[src/rtl/stack_arbiter_if.sv]
// rtl/stack_arbiter_if.sv - client, status and stack-side signals of stack_arbiter
// slave is the arbiter's view; master is the clients/stack environment view.
interface stack_arbiter_if #(
  parameter int WIDTH = 2,
  parameter int DEPTH = 256
);
  localparam int CW = $clog2(DEPTH);

  logic             clr;
  logic             c0_req;
  logic             c0_op;
  logic [WIDTH-1:0] c0_din;
  logic             c0_ack;
  logic             c0_err;
  logic             c1_req;
  logic             c1_op;
  logic [WIDTH-1:0] c1_din;
  logic             c1_ack;
  logic             c1_err;
  logic [WIDTH-1:0] rd_data;
  logic [CW-1:0]    count;
  logic             full;
  logic             empty;
  logic             stk_init;
  logic             stk_push;
  logic             stk_pop;
  logic [WIDTH-1:0] stk_din;
  logic [WIDTH-1:0] stk_dout;

  modport slave (
    input  clr, c0_req, c0_op, c0_din, c1_req, c1_op, c1_din, stk_dout,
    output c0_ack, c0_err, c1_ack, c1_err, rd_data, count, full, empty,
           stk_init, stk_push, stk_pop, stk_din
  );

  modport master (
    output clr, c0_req, c0_op, c0_din, c1_req, c1_op, c1_din, stk_dout,
    input  c0_ack, c0_err, c1_ack, c1_err, rd_data, count, full, empty,
           stk_init, stk_push, stk_pop, stk_din
  );
endinterface

[src/rtl/stack_arbiter.sv]
// rtl/stack_arbiter.sv - two-client round-robin arbiter sequencing one stack op per grant
// Define STACK_ARB_FIXED_PRIO_EN to make client 0 always win simultaneous requests.
module stack_arbiter #(
  parameter int WIDTH = 2,
  parameter int DEPTH = 256
) (
  input  logic           CLK,
  input  logic           RST,
  stack_arbiter_if.slave bus
);
  localparam int CW = $clog2(DEPTH);

  typedef enum logic [1:0] {IDLE, CLEAR, ISSUE, RESP} state_t;

  state_t           state_q, state_d;
  logic             gnt_q, gnt_d;
  logic             op_q, op_d;
  logic [WIDTH-1:0] din_q, din_d;
  logic             err_q, err_d;
  logic             rr_q, rr_d;
  logic [CW-1:0]    count_q, count_d;

  logic full, empty;
  logic sel, reject;

  assign full  = (count_q == CW'(DEPTH - 1));
  assign empty = (count_q == '0);

  always_ff @(posedge CLK or posedge RST) begin
    if (RST) begin
      state_q <= IDLE;
      gnt_q   <= 1'b0;
      op_q    <= 1'b0;
      din_q   <= '0;
      err_q   <= 1'b0;
      rr_q    <= 1'b0;
      count_q <= '0;
    end else begin
      state_q <= state_d;
      gnt_q   <= gnt_d;
      op_q    <= op_d;
      din_q   <= din_d;
      err_q   <= err_d;
      rr_q    <= rr_d;
      count_q <= count_d;
    end
  end

  always_comb begin
    state_d = state_q;
    gnt_d   = gnt_q;
    op_d    = op_q;
    din_d   = din_q;
    err_d   = err_q;
    rr_d    = rr_q;
    count_d = count_q;
    sel     = 1'b0;
    reject  = 1'b0;
    case (state_q)
      IDLE: begin
        if (bus.clr) begin
          state_d = CLEAR;
        end else if (bus.c0_req || bus.c1_req) begin
          if (bus.c0_req && bus.c1_req) begin
`ifdef STACK_ARB_FIXED_PRIO_EN
            sel = 1'b0;
`else
            sel  = rr_q;
            rr_d = ~rr_q;
`endif
          end else begin
            sel = bus.c1_req;
          end
          gnt_d = sel;
          op_d  = sel ? bus.c1_op  : bus.c0_op;
          din_d = sel ? bus.c1_din : bus.c0_din;
          // Overflow/underflow is refused here so the stack is never touched.
          reject  = op_d ? full : empty;
          err_d   = reject;
          state_d = reject ? RESP : ISSUE;
        end
      end
      CLEAR: begin
        count_d = '0;
        state_d = IDLE;
      end
      ISSUE: begin
        count_d = op_q ? count_q + 1'b1 : count_q - 1'b1;
        state_d = RESP;
      end
      RESP: begin
        state_d = IDLE;
      end
      default: state_d = IDLE;
    endcase
  end

  assign bus.stk_init = (state_q == CLEAR);
  assign bus.stk_push = (state_q == ISSUE) && op_q;
  assign bus.stk_pop  = (state_q == ISSUE) && !op_q;
  assign bus.stk_din  = bus.stk_push ? din_q : '0;

  assign bus.c0_ack  = (state_q == RESP) && !gnt_q;
  assign bus.c1_ack  = (state_q == RESP) && gnt_q;
  assign bus.c0_err  = bus.c0_ack && err_q;
  assign bus.c1_err  = bus.c1_ack && err_q;
  assign bus.rd_data = bus.stk_dout;

  assign bus.count = count_q;
  assign bus.full  = full;
  assign bus.empty = empty;
endmodule

[src/flat_wrapper.sv]
// flat-port wrapper written by rule: the top's interface ports become plain ports
module stack_arbiter_flat 
#(
  parameter int WIDTH = 2,
  parameter int DEPTH = 256
)
  (CLK, RST, bus_clr, bus_c0_req, bus_c0_op, bus_c0_din, bus_c1_req, bus_c1_op, bus_c1_din, bus_stk_dout, bus_c0_ack, bus_c0_err, bus_c1_ack, bus_c1_err, bus_rd_data, bus_count, bus_full, bus_empty, bus_stk_init, bus_stk_push, bus_stk_pop, bus_stk_din);
  stack_arbiter_if #(.WIDTH(WIDTH), .DEPTH(DEPTH)) bus_i ();
  input  logic CLK;
  input  logic RST;
  input wire logic [$bits(bus_i.clr)-1:0] bus_clr;
  input wire logic [$bits(bus_i.c0_req)-1:0] bus_c0_req;
  input wire logic [$bits(bus_i.c0_op)-1:0] bus_c0_op;
  input wire logic [$bits(bus_i.c0_din)-1:0] bus_c0_din;
  input wire logic [$bits(bus_i.c1_req)-1:0] bus_c1_req;
  input wire logic [$bits(bus_i.c1_op)-1:0] bus_c1_op;
  input wire logic [$bits(bus_i.c1_din)-1:0] bus_c1_din;
  input wire logic [$bits(bus_i.stk_dout)-1:0] bus_stk_dout;
  output wire logic [$bits(bus_i.c0_ack)-1:0] bus_c0_ack;
  output wire logic [$bits(bus_i.c0_err)-1:0] bus_c0_err;
  output wire logic [$bits(bus_i.c1_ack)-1:0] bus_c1_ack;
  output wire logic [$bits(bus_i.c1_err)-1:0] bus_c1_err;
  output wire logic [$bits(bus_i.rd_data)-1:0] bus_rd_data;
  output wire logic [$bits(bus_i.count)-1:0] bus_count;
  output wire logic [$bits(bus_i.full)-1:0] bus_full;
  output wire logic [$bits(bus_i.empty)-1:0] bus_empty;
  output wire logic [$bits(bus_i.stk_init)-1:0] bus_stk_init;
  output wire logic [$bits(bus_i.stk_push)-1:0] bus_stk_push;
  output wire logic [$bits(bus_i.stk_pop)-1:0] bus_stk_pop;
  output wire logic [$bits(bus_i.stk_din)-1:0] bus_stk_din;
  assign bus_i.clr = bus_clr;
  assign bus_i.c0_req = bus_c0_req;
  assign bus_i.c0_op = bus_c0_op;
  assign bus_i.c0_din = bus_c0_din;
  assign bus_i.c1_req = bus_c1_req;
  assign bus_i.c1_op = bus_c1_op;
  assign bus_i.c1_din = bus_c1_din;
  assign bus_i.stk_dout = bus_stk_dout;
  assign bus_c0_ack = bus_i.c0_ack;
  assign bus_c0_err = bus_i.c0_err;
  assign bus_c1_ack = bus_i.c1_ack;
  assign bus_c1_err = bus_i.c1_err;
  assign bus_rd_data = bus_i.rd_data;
  assign bus_count = bus_i.count;
  assign bus_full = bus_i.full;
  assign bus_empty = bus_i.empty;
  assign bus_stk_init = bus_i.stk_init;
  assign bus_stk_push = bus_i.stk_push;
  assign bus_stk_pop = bus_i.stk_pop;
  assign bus_stk_din = bus_i.stk_din;
  stack_arbiter #(.WIDTH(WIDTH), .DEPTH(DEPTH)) u_core (.CLK(CLK), .RST(RST), .bus(bus_i));
endmodule
[config.mk]
export PLATFORM = ihp-sg13g2
export DESIGN_NAME = stack_arbiter_flat
export DESIGN_NICKNAME = d
export VERILOG_FILES = /design/src/rtl/stack_arbiter_if.sv /design/src/rtl/stack_arbiter.sv /design/src/flat_wrapper.sv
export SDC_FILE = /design/constraint.sdc
export NUM_CORES = 1
export LEC_CHECK = 0
export ABC_AREA = 1
export BUFFER_PORTS_ARGS = -buffer_cell sg13g2_buf_4
export CAP_MARGIN = 20
export CORE_AREA = 18 18 81 84
export CTS_CLUSTER_SIZE = 7
export DETAILED_ROUTE_END_ITERATION = 12
export DIE_AREA = 0 0 99 102
export PLACE_DENSITY = 0.77
export SYNTH_ARGS = -nofsm -noshare
export SYNTH_HDL_FRONTEND = slang
export SYNTH_SLANG_ARGS = --single-unit
[constraint.sdc]
create_clock -name CLK -period 1.35 [get_ports CLK]
set_input_delay 0.135 -clock CLK [delete_from_list [all_inputs] [get_ports CLK]]
set_output_delay 0.135 -clock CLK [all_outputs]
set_load 0.05 [all_outputs]
=== After elaboration in Yosys (flattened, before gate mapping) ===
Cells that the tools add are included.

* Bits in registers: 16
* Bits of input ports: 13
* Output and inout port bits: 21
* Word-level logic and storage cells: 46

* Add/subtract/negate cells: 2
* Eq/ne operators: 5
* Multiplexer cells: 14
* Bitwise operators: 2
* Reductions and logical operators: 16

{| class="wikitable"
|+ Operators by type and width
! cell !! count
|-
| one-hot mux 8 bit (2 select lines) || 1
|-
| adder 8 x 1 -> 8 bit, second input constant || 1
|-
| == test 8 bit, second input constant || 1
|-
| zero test 8 bit || 1
|-
| 2-to-1 mux 2 bit || 4
|-
| 2-to-1 mux 8 bit || 1
|-
| subtractor 8 x 1 -> 8 bit, second input constant || 1
|-
| logical AND 1 bit || 7
|-
| 2-to-1 mux 1 bit || 7
|-
| one-hot mux 2 bit (3 select lines) || 1
|-
| == test 2 bit, second input constant || 2
|-
| AND reduction 4 bit || 1
|-
| inequality test 3 x 2 -> 1 bit, second input constant || 1
|-
| AND reduction 3 bit || 1
|-
| == test 2 x 1 -> 1 bit, second input constant || 1
|-
| zero test 1 bit || 2
|-
| zero test 2 bit || 1
|-
| inverter 1 bit || 2
|-
| nonzero test 2 bit || 1
|-
| OR reduction 2 bit || 1
|-
| logical OR 1 bit || 1
|}

=== Depth between registers and ports, before layout ===
Gate-level depths: netlist (run 1).

* Depth after elaboration: 11
* Gate-level depth with buffers: 10
* Gate-level depth less buffers: 9

=== Worst setup path after synthesis (run 1) ===
Ideal clock, no wire load.

* Path kind: register -> register
* Start point: reg u_core.count_q[3] (netlist: u_core.bus.count[3])
* End point: reg u_core.state_q[0]
* Setup time: 121 ps
* Arrival: 1406 ps
* Required time: 1229 ps
* Slack: -176 ps
* Stages on the path, launching flop included: 8
* Path buffers: 0
* Clock period less this slack: 1526 ps
* Path through: dfrbpq_1 -> nor2_1 -> nand3_1 -> nor3_1 -> nand2_1 -> nand2_2 -> a21oi_1 -> nor2_1

* Longest elaborated chain between the ends: 6
* Elaborated cells on any way between the ends: 7
* Classes of those cells: eq/ne: 1; mux: 5; reduce/logical: 1

{| class="wikitable"
|+ RTL lines
! item !! line !! source
|-
| start: declaration || stack_arbiter.sv:21 || <nowiki>logic [CW-1:0] count_q, count_d;</nowiki>
|-
| start signal: assignment || stack_arbiter.sv:45 || <nowiki>count_q <= count_d;</nowiki>
|-
| zero test 8 bit || stack_arbiter.sv:27 || <nowiki>assign empty = (count_q == '0);</nowiki>
|-
| via bus_empty || flat_wrapper.sv:26 || <nowiki>output wire logic [$bits(bus_i.empty)-1:0] bus_empty;</nowiki>
|-
| 2-to-1 mux 1 bit || stack_arbiter.sv:78 || <nowiki>reject = op_d ? full : empty;</nowiki>
|-
| 2-to-1 mux 1 bit || stack_arbiter.sv:80 || <nowiki>state_d = reject ? RESP : ISSUE;</nowiki>
|-
| 2-to-1 mux 2 bit || stack_arbiter.sv:63 || <nowiki>end else if (bus.c0_req || bus.c1_req) begin</nowiki>
|-
| 2-to-1 mux 2 bit || stack_arbiter.sv:61 || <nowiki>if (bus.clr) begin</nowiki>
|-
| one-hot mux 2 bit (3 select lines) || stack_arbiter.sv:59 || <nowiki>case (state_q)</nowiki>
|-
| end signal: assignment || stack_arbiter.sv:39 || <nowiki>state_q <= state_d;</nowiki>
|-
| end: declaration || stack_arbiter.sv:15 || <nowiki>state_t state_q, state_d;</nowiki>
|}

The timed path passes the listed nets, and every way through them passes these cells. The select of a mux whose other input is x is not followed.
A chain may end at the register's enable or synchronous reset.

=== Worst setup path after layout (run 1) ===
* Start point: reg u_core.op_q
* End point: reg u_core.count_q[4] (netlist: u_core.bus.count[4])

* Longest elaborated chain between the ends: 2

{| class="wikitable"
|+ RTL lines
! item !! line !! source
|-
| start: declaration || stack_arbiter.sv:17 || <nowiki>logic op_q, op_d;</nowiki>
|-
| start signal: assignment || stack_arbiter.sv:41 || <nowiki>op_q <= op_d;</nowiki>
|-
| 2-to-1 mux 8 bit || stack_arbiter.sv:88 || <nowiki>count_d = op_q ? count_q + 1'b1 : count_q - 1'b1;</nowiki>
|-
| one-hot mux 8 bit (2 select lines) || stack_arbiter.sv:59 ||
|}

No other way between the ends.

==> impl_results.md, run 1 <==
* Gpl congestion at ~0.53
* Multi-input logic area at 0.00103 mm2
* TritonCTS clock tree: done
* Distinct cells, synth at 25
* Fraction of layout cells with a size suffix above 1 at approximately a quarter
* FILL cells at 224
* Pwr dens at 1050 mW/mm2
* Tmin final at 1.19 ns
* Design area at ~0.0024 mm2
* Complex-gate fraction of the synthesized area at under 10%
* DR WL/cell at roughly 21 um
* Worst setup SP type: register
* Worst-margin pin slew at 0.238 ns
* Cells after DPL at 181
* # nets final at 201
* Worst slew margin at 90.5%
* Post-Syn Instances at 150
* Post-DP Area at 0.00239 mm2
* Main combinational cell family by area after synthesis: simple AND/OR/NAND/NOR gates
* I/O Buffers at 29
* Max Clock Freq at between 800 and 900 MHz
* Die width at 99 um
* Final Hold Viols at 0
* Post-Route Utilization at 60.7%
* Die H at between 100 and 150 um
* Htree depth at 2
* Unrepaired setup endpoints after global routing: no
* Clk_skew at approximately 0.0043 ns
* Max-fanout violation count at 0
* Mux cell area share after synthesis at 0.926%
* Avg Cell Area, Syn at around 13 um2
* I/O Pins at 34
* Detailed Route Iter0 Violations at 47
* Cts bufs inserted at 5
* Final ANT Viol Nets at 0
* Antenna diodes at 0
* Ratio of final minimum period to clock period at 87.9%
* Grt ovf at 0
* Max FO, Critical Path at 7
* DRC errors left at 0
* Root buffer cell: buf_2
* Post-synthesis sequential area ratio at about two fifths
* CTS Sinks at 16
* Clock Path Buffers at 2
* Register area at 786 um2
* Routed wire length at 3990 um
* Clock Latency Late Sink at 0.18 ns
* TNS Setup at 0 ns
* Starting Density at 48.9%
* CP Class: register to register
* DP HPWL at 3340 um
* Post-synthesis xor/xnor area fraction at 5.19%
* CP Data Required Time at 1.42 ns
* Syn nets at 163
* Total iterations of the first detailed-routing run at 4
* Register clock-pin slew on the reported worst setup and hold paths at 0.05 ns
* Non-Filler Instances at 186
* Simple-Gate Fraction of Synth Area at 38.2%
* Row cnt at 17
* Flop and latch count out of synthesis at 16
* Yosys warns at 1
* Area delta synth->final at 24.2%
* Post-synth design cell area at 0.00196 mm2
* Vias per std cell at 5.54
* Peak supply drop at 0.00833 V
* Hold Path Class: input port to register
* First-pass GRT wire length at 6550 um
* Antenna violations before repair at 0
* Overall fraction of global-route tracks in use at 6.00%
* Vias in the first global route at 1054
* Critical path arrival at around 1.3 ns
* Final Max Tran Viols at 0
* Core Region at about 0.0040 mm2
* Tap cells at 0
* Via count at roughly 1000
* Final setup violation count at 0
* Pin count of the biggest net entering global routing at 9
* Die area at 0.0101 mm2
* Status: complete, no violations
* Max Cap Viol at 0
* Worst Setup End Kind: register
* Cts hold-fix bufs at 0
* Leak pwr at 0.112 uW
-- registers in the layout, summed over array words and instances, names as in the netlist --
register,cells
u_core.bus.count,8
u_core.err_q,1
u_core.state_q,2
u_core.rr_q,1
u_core.gnt_q,1
u_core.op_q,1
u_core.din_q,2
-- worst max-delay path, cell delays in order, from the launching register on --
cell	delay [ns]
dfrbpq_2	0.23
buf_2	0.14
xnor2_1	0.15
nand2_1	0.14
nor2_1	0.08
nor2b_1	0.06
nand2_1	0.05
nand2_1	0.06
nand2b_1	0.05
nand3_1	0.07
nand2_1	0.04
-- Yosys cell counts --
library cell  count  area, um2
nand2_1          28        203
inv_1            17       92.5
dfrbpq_1         16        784
nor2_1           15        109
nand3_1          13        118
nand2b_1          8       72.6
o21ai_1           8       72.6
xnor2_1           7        102
a21oi_1           6       54.4
nor2b_1           4       36.3
nor3_1            4       36.3
nand3b_1          3       38.1
nand4_1           3       32.7
a22oi_1           2       21.7
and2_1            2       18.1
buf_1             2       14.5
nand2_2           2       21.8
nand2b_2          2       29.0
nor2_2            2       21.8
and3_1            1       12.7
buf_2             1       9.07
buf_8             1       23.6
inv_2             1       7.26
inv_4             1       10.9
mux2_1            1       18.1
-- timing repair --
item                                    CTS  global route
setup buffers                             0             0
gates resized for setup                   0             1
endpoints found under the setup margin    0             1
-- through the flow --
step | worst slack, ns | hold slack, ns | power, uW
2_1_floorplan | 0.0800 | 0.232 | 2000
3_3_place_gp | 0.216 | 0.270 | 2340
3_5_place_dp | 0.158 | 0.270 | 2380
4_1_cts | 0.127 | 0.107 | 2560
5_1_grt | 0.0356 | 0.0865 | 2720
6_report | 0.163 | 0.111 | 2540
-- final cells by class --
class,count,share of cell area (%)
flip-flops and latches,16,32.3
multi-input cells,111,42.1
inverters,19,4.55
repair buffers,35,19.2
clock buffers,5,1.86
-- per-layer routing --
metal	wire, um	part of all wire [%]	vias to the layer above	global-route usage [%]
Metal3	1700	43	12	9.44
Metal5	0	0	-	0
Metal1	-	-	562	-
Metal4	29	0.73	0	0
Metal2	2260	57	456	15.1
-- layout by cell type (no fill, tap or decap) --
master,instances
nor2_1,15
nor3_2,1
buf_1,5
and2_1,2
nand3_1,13
a21oi_1,6
nor2b_1,4
buf_4,29
o21ai_1,8
nor2_2,2
nand2_1,28
nand2b_2,2
inv_1,17
dfrbpq_1,15
and3_1,1
inv_4,1
xnor2_1,7
inv_2,1
a22oi_1,2
buf_2,6
nand2_2,2
nand4_1,3
dfrbpq_2,1
mux2_1,1
nor3_1,3
nand3b_1,3
nand2b_1,8
-- where the power goes --
part	total [uW]	switching (uW)	internal, uW
Sequential	1070	142	926
Combinational	1300	811	487
Clock	178	104	73.2
-- kinds of logic after synthesis --
family / count (synthesis)
mux: 1
simple gates: 87
xor+xnor: 7
buf+inv: 23
flops: 16
compound gates: 16
-- final timing paths --
check	start	endpoint	slack (ns)	cells after the start
worst min-delay path	bus_c1_din[0]	u_core.din_q[0]	0.11	3
worst max register to register	u_core.op_q	u_core.bus.count[4]	0.16	10
worst min register to register	u_core.rr_q	u_core.rr_q	0.29	1
max in group asynchronous	RST	u_core.din_q[0]	0.91	3
min in group asynchronous	RST	u_core.bus.count[1]	0.41	3
worst max-delay path	u_core.op_q	u_core.bus.count[4]	0.16	10
(Power assumes the default switching activity.)
==> run 2: changes to the inputs <==
- clock period: 1.35 -> 1.2 ns (I/O delays scaled with it)
==> impl_results.md, run 2 (synthesized netlist as in run 1, its figures left out) <==
* Setup slack after layout at 0.0675 ns (was 0.163 ns)
* Status: complete, no violations (unchanged)
* Final Hold Viols at 0 (unchanged)
* # nets final at 208 (was 201)
* Routed wire length at 4270 um (was 3990 um)
* Tmin final at 1.13 ns (was 1.19 ns)
* Final Max Tran Viols at 0 (unchanged)
* Vias in the first global route at 1112 (was 1054)
* Critical path arrival at 1.20 ns (was 1.26 ns)
* Worst slew margin at 90.6% (was 90.5%)
* Max Clock Freq at 883 MHz (was 843 MHz)
* Clk_skew at 0.0125 ns (was 0.00430 ns)
* Die H at 102 um (unchanged)
* Final ANT Viol Nets at 0 (unchanged)
* Max FO, Critical Path at 8 (was 7)
* Hold Path Class: input port to register (unchanged)
* DP HPWL at 3440 um (was 3340 um)
* Psw at 1260 uW (was 1060 uW)
* Via count at 1098 (was 1030)
* Final setup violation count at 0 (unchanged)
* Number of cells on the critical path at 9 (was 10)
* CP Data Required Time at 1.27 ns (was 1.42 ns)
* Max-fanout violation count at 0 (unchanged)
* Tot Pwr at 3010 uW (was 2540 uW)
* TritonCTS clock tree: done (unchanged)
* Area delta synth->final at 29.0% (was 24.2%)
* Max Cap Viol at 0 (unchanged)
* Clock Latency Late Sink at 0.19 ns (was 0.18 ns)
* Most frequent cells in the layout: buf_4 (29), nand2_1 (27), inv_1 (16) (was buf_4 (29), nand2_1 (28), inv_1 (17))
* Starting Density at 48.9% (unchanged)
* Row cnt at 17 (unchanged)
* Clock Path Buffers at 2 (unchanged)
* Highest-delay cell along the critical path: dfrbpq_2 (unchanged)
* Worst-margin pin slew at 0.236 ns (was 0.238 ns)
* CP bufs+invs at 2 (was 1)
* Tap cells at 0 (unchanged)
* CTS Sinks at 16 (unchanged)
* Pwr dens at 1190 mW/mm2 (was 1050 mW/mm2)
* DRC errors left at 0 (unchanged)
* Combinational power share at 51.8% (was 51.0%)
* Max incr delay on CP at 0.24 ns (was 0.23 ns)
* Post-Place Setup Slack at 0.0640 ns (was 0.158 ns)
* Register clock-pin slew on the reported worst setup and hold paths at 0.06 ns (was 0.05 ns)
* Peak supply drop at 0.0120 V (was 0.00833 V)
* CP Class: register to register (unchanged)
* Overall fraction of global-route tracks in use at 6.44% (was 6.00%)
* Worst setup SP type: register (unchanged)
* Fraction of layout cells with a size suffix above 1 at 26.5% (was 24.2%)
* First-pass GRT wire length at 7070 um (was 6550 um)
* Clock power frac at 7.9% (was 7.0%)
* Gpl congestion at 0.549 (was 0.529)
* Grt ovf at 0 (unchanged)
* Sequential Power Share at 40.3% (was 42.0%)
* Cells along the critical path: buf_1, inv_2, o21ai_1, nor2b_1, nand2_1, nand2_1, nand2b_1, nand3_1, nand2_1 (was buf_2, xnor2_1, nand2_1, nor2_1, nor2b_1, nand2_1, nand2_1, nand2b_1, nand3_1, nand2_1)
* Pin count of the biggest net entering global routing at 9 (unchanged)
* Most frequent cell on the critical path: nand2_1 (unchanged)
* Antenna diodes at 0 (unchanged)
* Worst Setup End Kind: register (unchanged)
* DR WL/cell at 21.8 um (was 21.4 um)
* CP delay by family, top: simple AND/OR/NAND/NOR gates (unchanged)
* Leak pwr at 0.108 uW (was 0.112 uW)
* Detailed Route Iter0 Violations at 80 (was 47)
* Die width at 99 um (unchanged)
* Cts hold-fix bufs at 0 (unchanged)
* Internal power at 1750 uW (was 1490 uW)
* Non-Filler Instances at 196 (was 186)
* Unrepaired setup endpoints after global routing: yes (was no)
* FILL cells at 217 (was 224)
* Cts bufs inserted at 5 (unchanged)
* TNS Setup at 0 ns (unchanged)
* Cells after DPL at 182 (was 181)
* Total iterations of the first detailed-routing run at 4 (unchanged)
* Vias per std cell at 5.60 (was 5.54)
* I/O Pins at 34 (unchanged)
* Path depth of the worst reg2reg path at 9 (was 10)
* Most common cell after layout, fill and taps aside: buf_4 (unchanged)
* I/O Buffers at 29 (unchanged)
* Htree depth at 2 (unchanged)
* Core Region at 0.00401 mm2 (unchanged)
* Min-Delay Path Depth at 3 (unchanged)
* Ratio of final minimum period to clock period at 94.4% (was 87.9%)
* Max FFs per register at 8 (unchanged)
* Net Sw Frac at 41.8% (was 41.6%)
* Root buffer cell: buf_2 (unchanged)
* Antenna violations before repair at 0 (unchanged)
* Die area at 0.0101 mm2 (unchanged)
-- run 2: stage by stage --
step / instance area [um2] / util (%) / hold slack, ns
detailed placement: 2410 / 60.0 / 0.240
floorplan: 1980 / - / 0.217
global route: 2530 / 63.0 / 0.0688
finish: 2530 / 63.0 / 0.0914
CTS: 2480 / 61.8 / 0.0825
global placement: 2410 / 60.0 / 0.240
-- run 2: layout make-up --
cell class	instances	area [um2]	share of cell area [%]
clock buffer	8	67.1	2.66
inverter	19	112	4.45
multi-input combinational	111	1040	41.1
sequential	16	791	31.3
timing repair buffer	42	517	20.5
-- run 2: metal layers --
layer,GRT usage [%],vias to the layer above,wire (um)
Metal1,-,581,-
Metal2,16.4,463,2200
Metal3,9.96,52,1780
Metal4,0,2,276
Metal5,0,-,11
-- run 2: worst paths after layout --
check | slack (ns) | to | from
min | 0.09 | u_core.din_q[1] | bus_c1_din[1]
max reg2reg | 0.07 | u_core.bus.count[4] | u_core.op_q
min reg2reg | 0.30 | u_core.rr_q | u_core.rr_q
max in group asynchronous | 0.77 | u_core.bus.count[4] | RST
max | 0.07 | u_core.bus.count[4] | u_core.op_q
min in group asynchronous | 0.39 | u_core.bus.count[1] | RST
-- run 2: tightest hold or removal path, stage by stage --
cell      delay [ns]
buf_4           0.06
nand2b_2        0.02
a22oi_1         0.04
-- run 2: repair_timing --
action,in CTS,in global routing
resized for setup,1,3
setup buffers,0,6
setup endpoints to repair,2,8
pin swaps,0,3
gates cloned,0,0
-- run 2: power by group through the flow --
stage,Clock (uW),Sequential (uW),Combinational [uW]
5_1_grt,276,1240,1710
3_5_place_dp,0,1220,1480
4_1_cts,247,1210,1500
3_3_place_gp,0,1210,1450
6_report,238,1210,1560
2_1_floorplan,0,1320,940
==> run 3: changes to the inputs <==
- CORE_AREA: 18 18 81 84 -> default
- CORE_UTILIZATION: default -> 48
- DIE_AREA: 0 0 99 102 -> default
- clock period: 1.2 -> 1.04 ns (I/O delays scaled with it)
==> impl_results.md, run 3 (synthesized netlist as in run 1, its figures left out) <==
* Status: complete, no violations (unchanged)
* Path depth of the worst reg2reg path at 10 (was 9)
* FILL cells at 173 (was 217)
* Max Clock Freq at 967 MHz (was 883 MHz)
* Register clock-pin slew on the reported worst setup and hold paths at 0.05 ns (was 0.06 ns)
* TNS Setup at 0 ns (unchanged)
* Htree depth at 2 (unchanged)
* Design area at 0.00281 mm2 (was 0.00253 mm2)
* Critical path arrival at 1.10 ns (was 1.20 ns)
* Pwr dens at 1390 mW/mm2 (was 1190 mW/mm2)
* Row cnt at 16 (was 17)
* I/O Pins at 34 (unchanged)
* Metal3 track demand over resource at 10.2% (was 9.96%)
* # nets final at 227 (was 208)
* CP Data Required Time at 1.10 ns (was 1.27 ns)
* CTS Sinks at 16 (unchanged)
* Vias in the first global route at 1089 (was 1112)
* Area delta synth->final at 43.2% (was 29.0%)
* Non-Filler Instances at 214 (was 196)
* Metal4 usage at 0% (unchanged)
* Tmin final at 1.03 ns (was 1.13 ns)
* DP HPWL at 3520 um (was 3440 um)
* GR Layer Usage Metal2 at 17.6% (was 16.4%)
* DRC errors left at 0 (unchanged)
* Final Max Tran Viols at 0 (unchanged)
* TritonCTS clock tree: done (unchanged)
* Detailed Route Iter0 Violations at 113 (was 80)
* Clock power frac at 7.0% (was 7.9%)
* Min-Delay Path Depth at 3 (unchanged)
* Cells after DPL at 192 (was 182)
* Final Hold Viols at 0 (unchanged)
* Worst setup SP type: register (unchanged)
* First-pass GRT wire length at 6870 um (was 7070 um)
* Vias per std cell at 5.62 (was 5.60)
* Hold Path Origin: bus_c1_din[0] (was bus_c1_din[1])
* Final ANT Viol Nets at 0 (unchanged)
* Die area at 0.00978 mm2 (was 0.0101 mm2)
* CP Class: register to register (unchanged)
* Overall fraction of global-route tracks in use at 6.69% (was 6.44%)
* Worst Setup End Kind: register (unchanged)
* Routed wire length at 4590 um (was 4270 um)
* Pin count of the biggest net entering global routing at 9 (unchanged)
* Antenna violations before repair at 0 (unchanged)
* Grt ovf at 0 (unchanged)
* Max FFs per register at 8 (unchanged)
* Fraction of layout cells with a size suffix above 1 at 36.0% (was 26.5%)
* Hold Path Class: input port to register (unchanged)
* Clk_skew at 0.0133 ns (was 0.0125 ns)
* Worst R2R Start: u_core.op_q (unchanged)
* Tap cells at 0 (unchanged)
* Starting Density at 51.1% (was 48.9%)
* Worst-margin pin slew at 0.204 ns (was 0.236 ns)
* Sequential Power Share at 36.0% (was 40.3%)
* DR WL/cell at 21.4 um (was 21.8 um)
* Clock Latency Late Sink at 0.19 ns (about the same)
* Worst slew margin at 91.8% (was 90.6%)
* Final setup violation count at 0 (unchanged)
* Ratio of final minimum period to clock period at 99.4% (was 94.4%)
* Hold Path Sink: u_core.din_q[0] (was u_core.din_q[1])
* I/O Buffers at 29 (unchanged)
* Post-DP Area at 0.00253 mm2 (was 0.00241 mm2)
* Root buffer cell: buf_2 (unchanged)
* Cts hold-fix bufs at 0 (unchanged)
* Unrepaired setup endpoints after global routing: yes (unchanged)
* Combinational power share at 57.1% (was 51.8%)
* Leak pwr at 0.0883 uW (was 0.108 uW)
* Die H at 98.9 um (was 102 um)
* Most frequent cells in the layout: buf_1 (29), buf_4 (26), nand2_1 (20) (was buf_4 (29), nand2_1 (27), inv_1 (16))
* Total iterations of the first detailed-routing run at 4 (unchanged)
* Die width at 98.9 um (was 99 um)
* Psw at 1620 uW (was 1260 uW)
* Most common cell after layout, fill and taps aside: buf_1 (was buf_4)
* Slack of the worst reg-to-reg path at 0.006 ns (was 0.07 ns)
* Max-fanout violation count at 0 (unchanged)
* RR Endpoint: u_core.bus.count[7] (was u_core.bus.count[4])
* Hold_ws at 0.0919 ns (was 0.0914 ns)
* Cts bufs inserted at 5 (unchanged)
* Setup slack after layout at 0.00588 ns (was 0.0675 ns)
* Gpl congestion at 0.459 (was 0.549)
* Max FO, Critical Path at 4 (was 8)
* Clock Path Buffers at 2 (unchanged)
* Most Used Layer, Global Route: Metal2 (unchanged)
* Post-Place Setup Slack at -0.0306 ns (was 0.0640 ns)
* Internal power at 2290 uW (was 1750 uW)
* Net Sw Frac at 41.3% (was 41.8%)
* Peak supply drop at 0.0209 V (was 0.0120 V)
* Antenna diodes at 0 (unchanged)
* Core Region at 0.00383 mm2 (was 0.00401 mm2)
* Via count at 1202 (was 1098)
* Max Cap Viol at 0 (unchanged)
[run 3: changes by cell type in the layout (fill, tap and decap cells not counted), moves of 3 or more]
cell,previous run,this run
buf_1,15,29
buf_4,29,26
nand2_2,3,10
buf_8,0,6
dfrbpq_1,12,6
dfrbpq_2,4,10
nand2_1,27,20
inv_1,16,13
[run 3: cell type report]
type                            instances  area [um2]  share of cell area, %
Multi-Input combinational cell        111        1090                   38.8
Timing Repair Buffer                   61         733                   26.1
Inverter                               19         122                   4.33
Clock buffer                            7        59.9                   2.13
Sequential cell                        16         802                   28.6
[run 3: how the worst max path moves through the flow]
stage | from | endpoint | slack [ns]
CTS | u_core.bus.count[3] | bus_empty | 0.0007
floorplan | u_core.bus.count[3] | u_core.state_q[0] | -0.13
global placement | u_core.op_q | u_core.bus.count[7] | 0.03
finish | u_core.op_q | u_core.bus.count[7] | 0.006
global route | u_core.op_q | u_core.bus.count[7] | -0.08
detailed placement | u_core.op_q | u_core.bus.count[7] | -0.03
[run 3: metal layers]
layer	wire length (um)	part of all wire, %
Metal2	2360	52
Metal3	1920	42
Metal4	302	6.6
Metal5	0	0
[run 3: repair_timing]
item | in CTS | in global routing
setup buffers | 1 | 14
pin swaps | 3 | 10
resized for setup | 6 | 21
setup endpoints to repair | 7 | 14
[run 3: metrics by stage]
stage          utilization [%]  total power, uW
5_1_grt                   73.2             4150
6_report                  73.2             3910
4_1_cts                   68.6             3640
2_1_floorplan                -             2630
3_3_place_gp              66.1             3240
3_5_place_dp              66.1             3310
[run 3: critical path: stages, from the launching register on]
cell	delay (ns)
dfrbpq_2	0.21
buf_1	0.08
xnor2_1	0.14
nand3_1	0.13
nand2_2	0.07
nand2_2	0.05
nand2_2	0.04
nand2_2	0.04
nor2b_1	0.06
nor2b_1	0.04
nor2_1	0.05
[run 3: power groups by stage]
stage	Combinational, uW	Sequential (uW)	Clock [uW]
global route	2410	1430	306
finish	2230	1410	272
global placement	1850	1400	0
CTS	1970	1400	276
floorplan	1100	1540	0
detailed placement	1900	1410	0
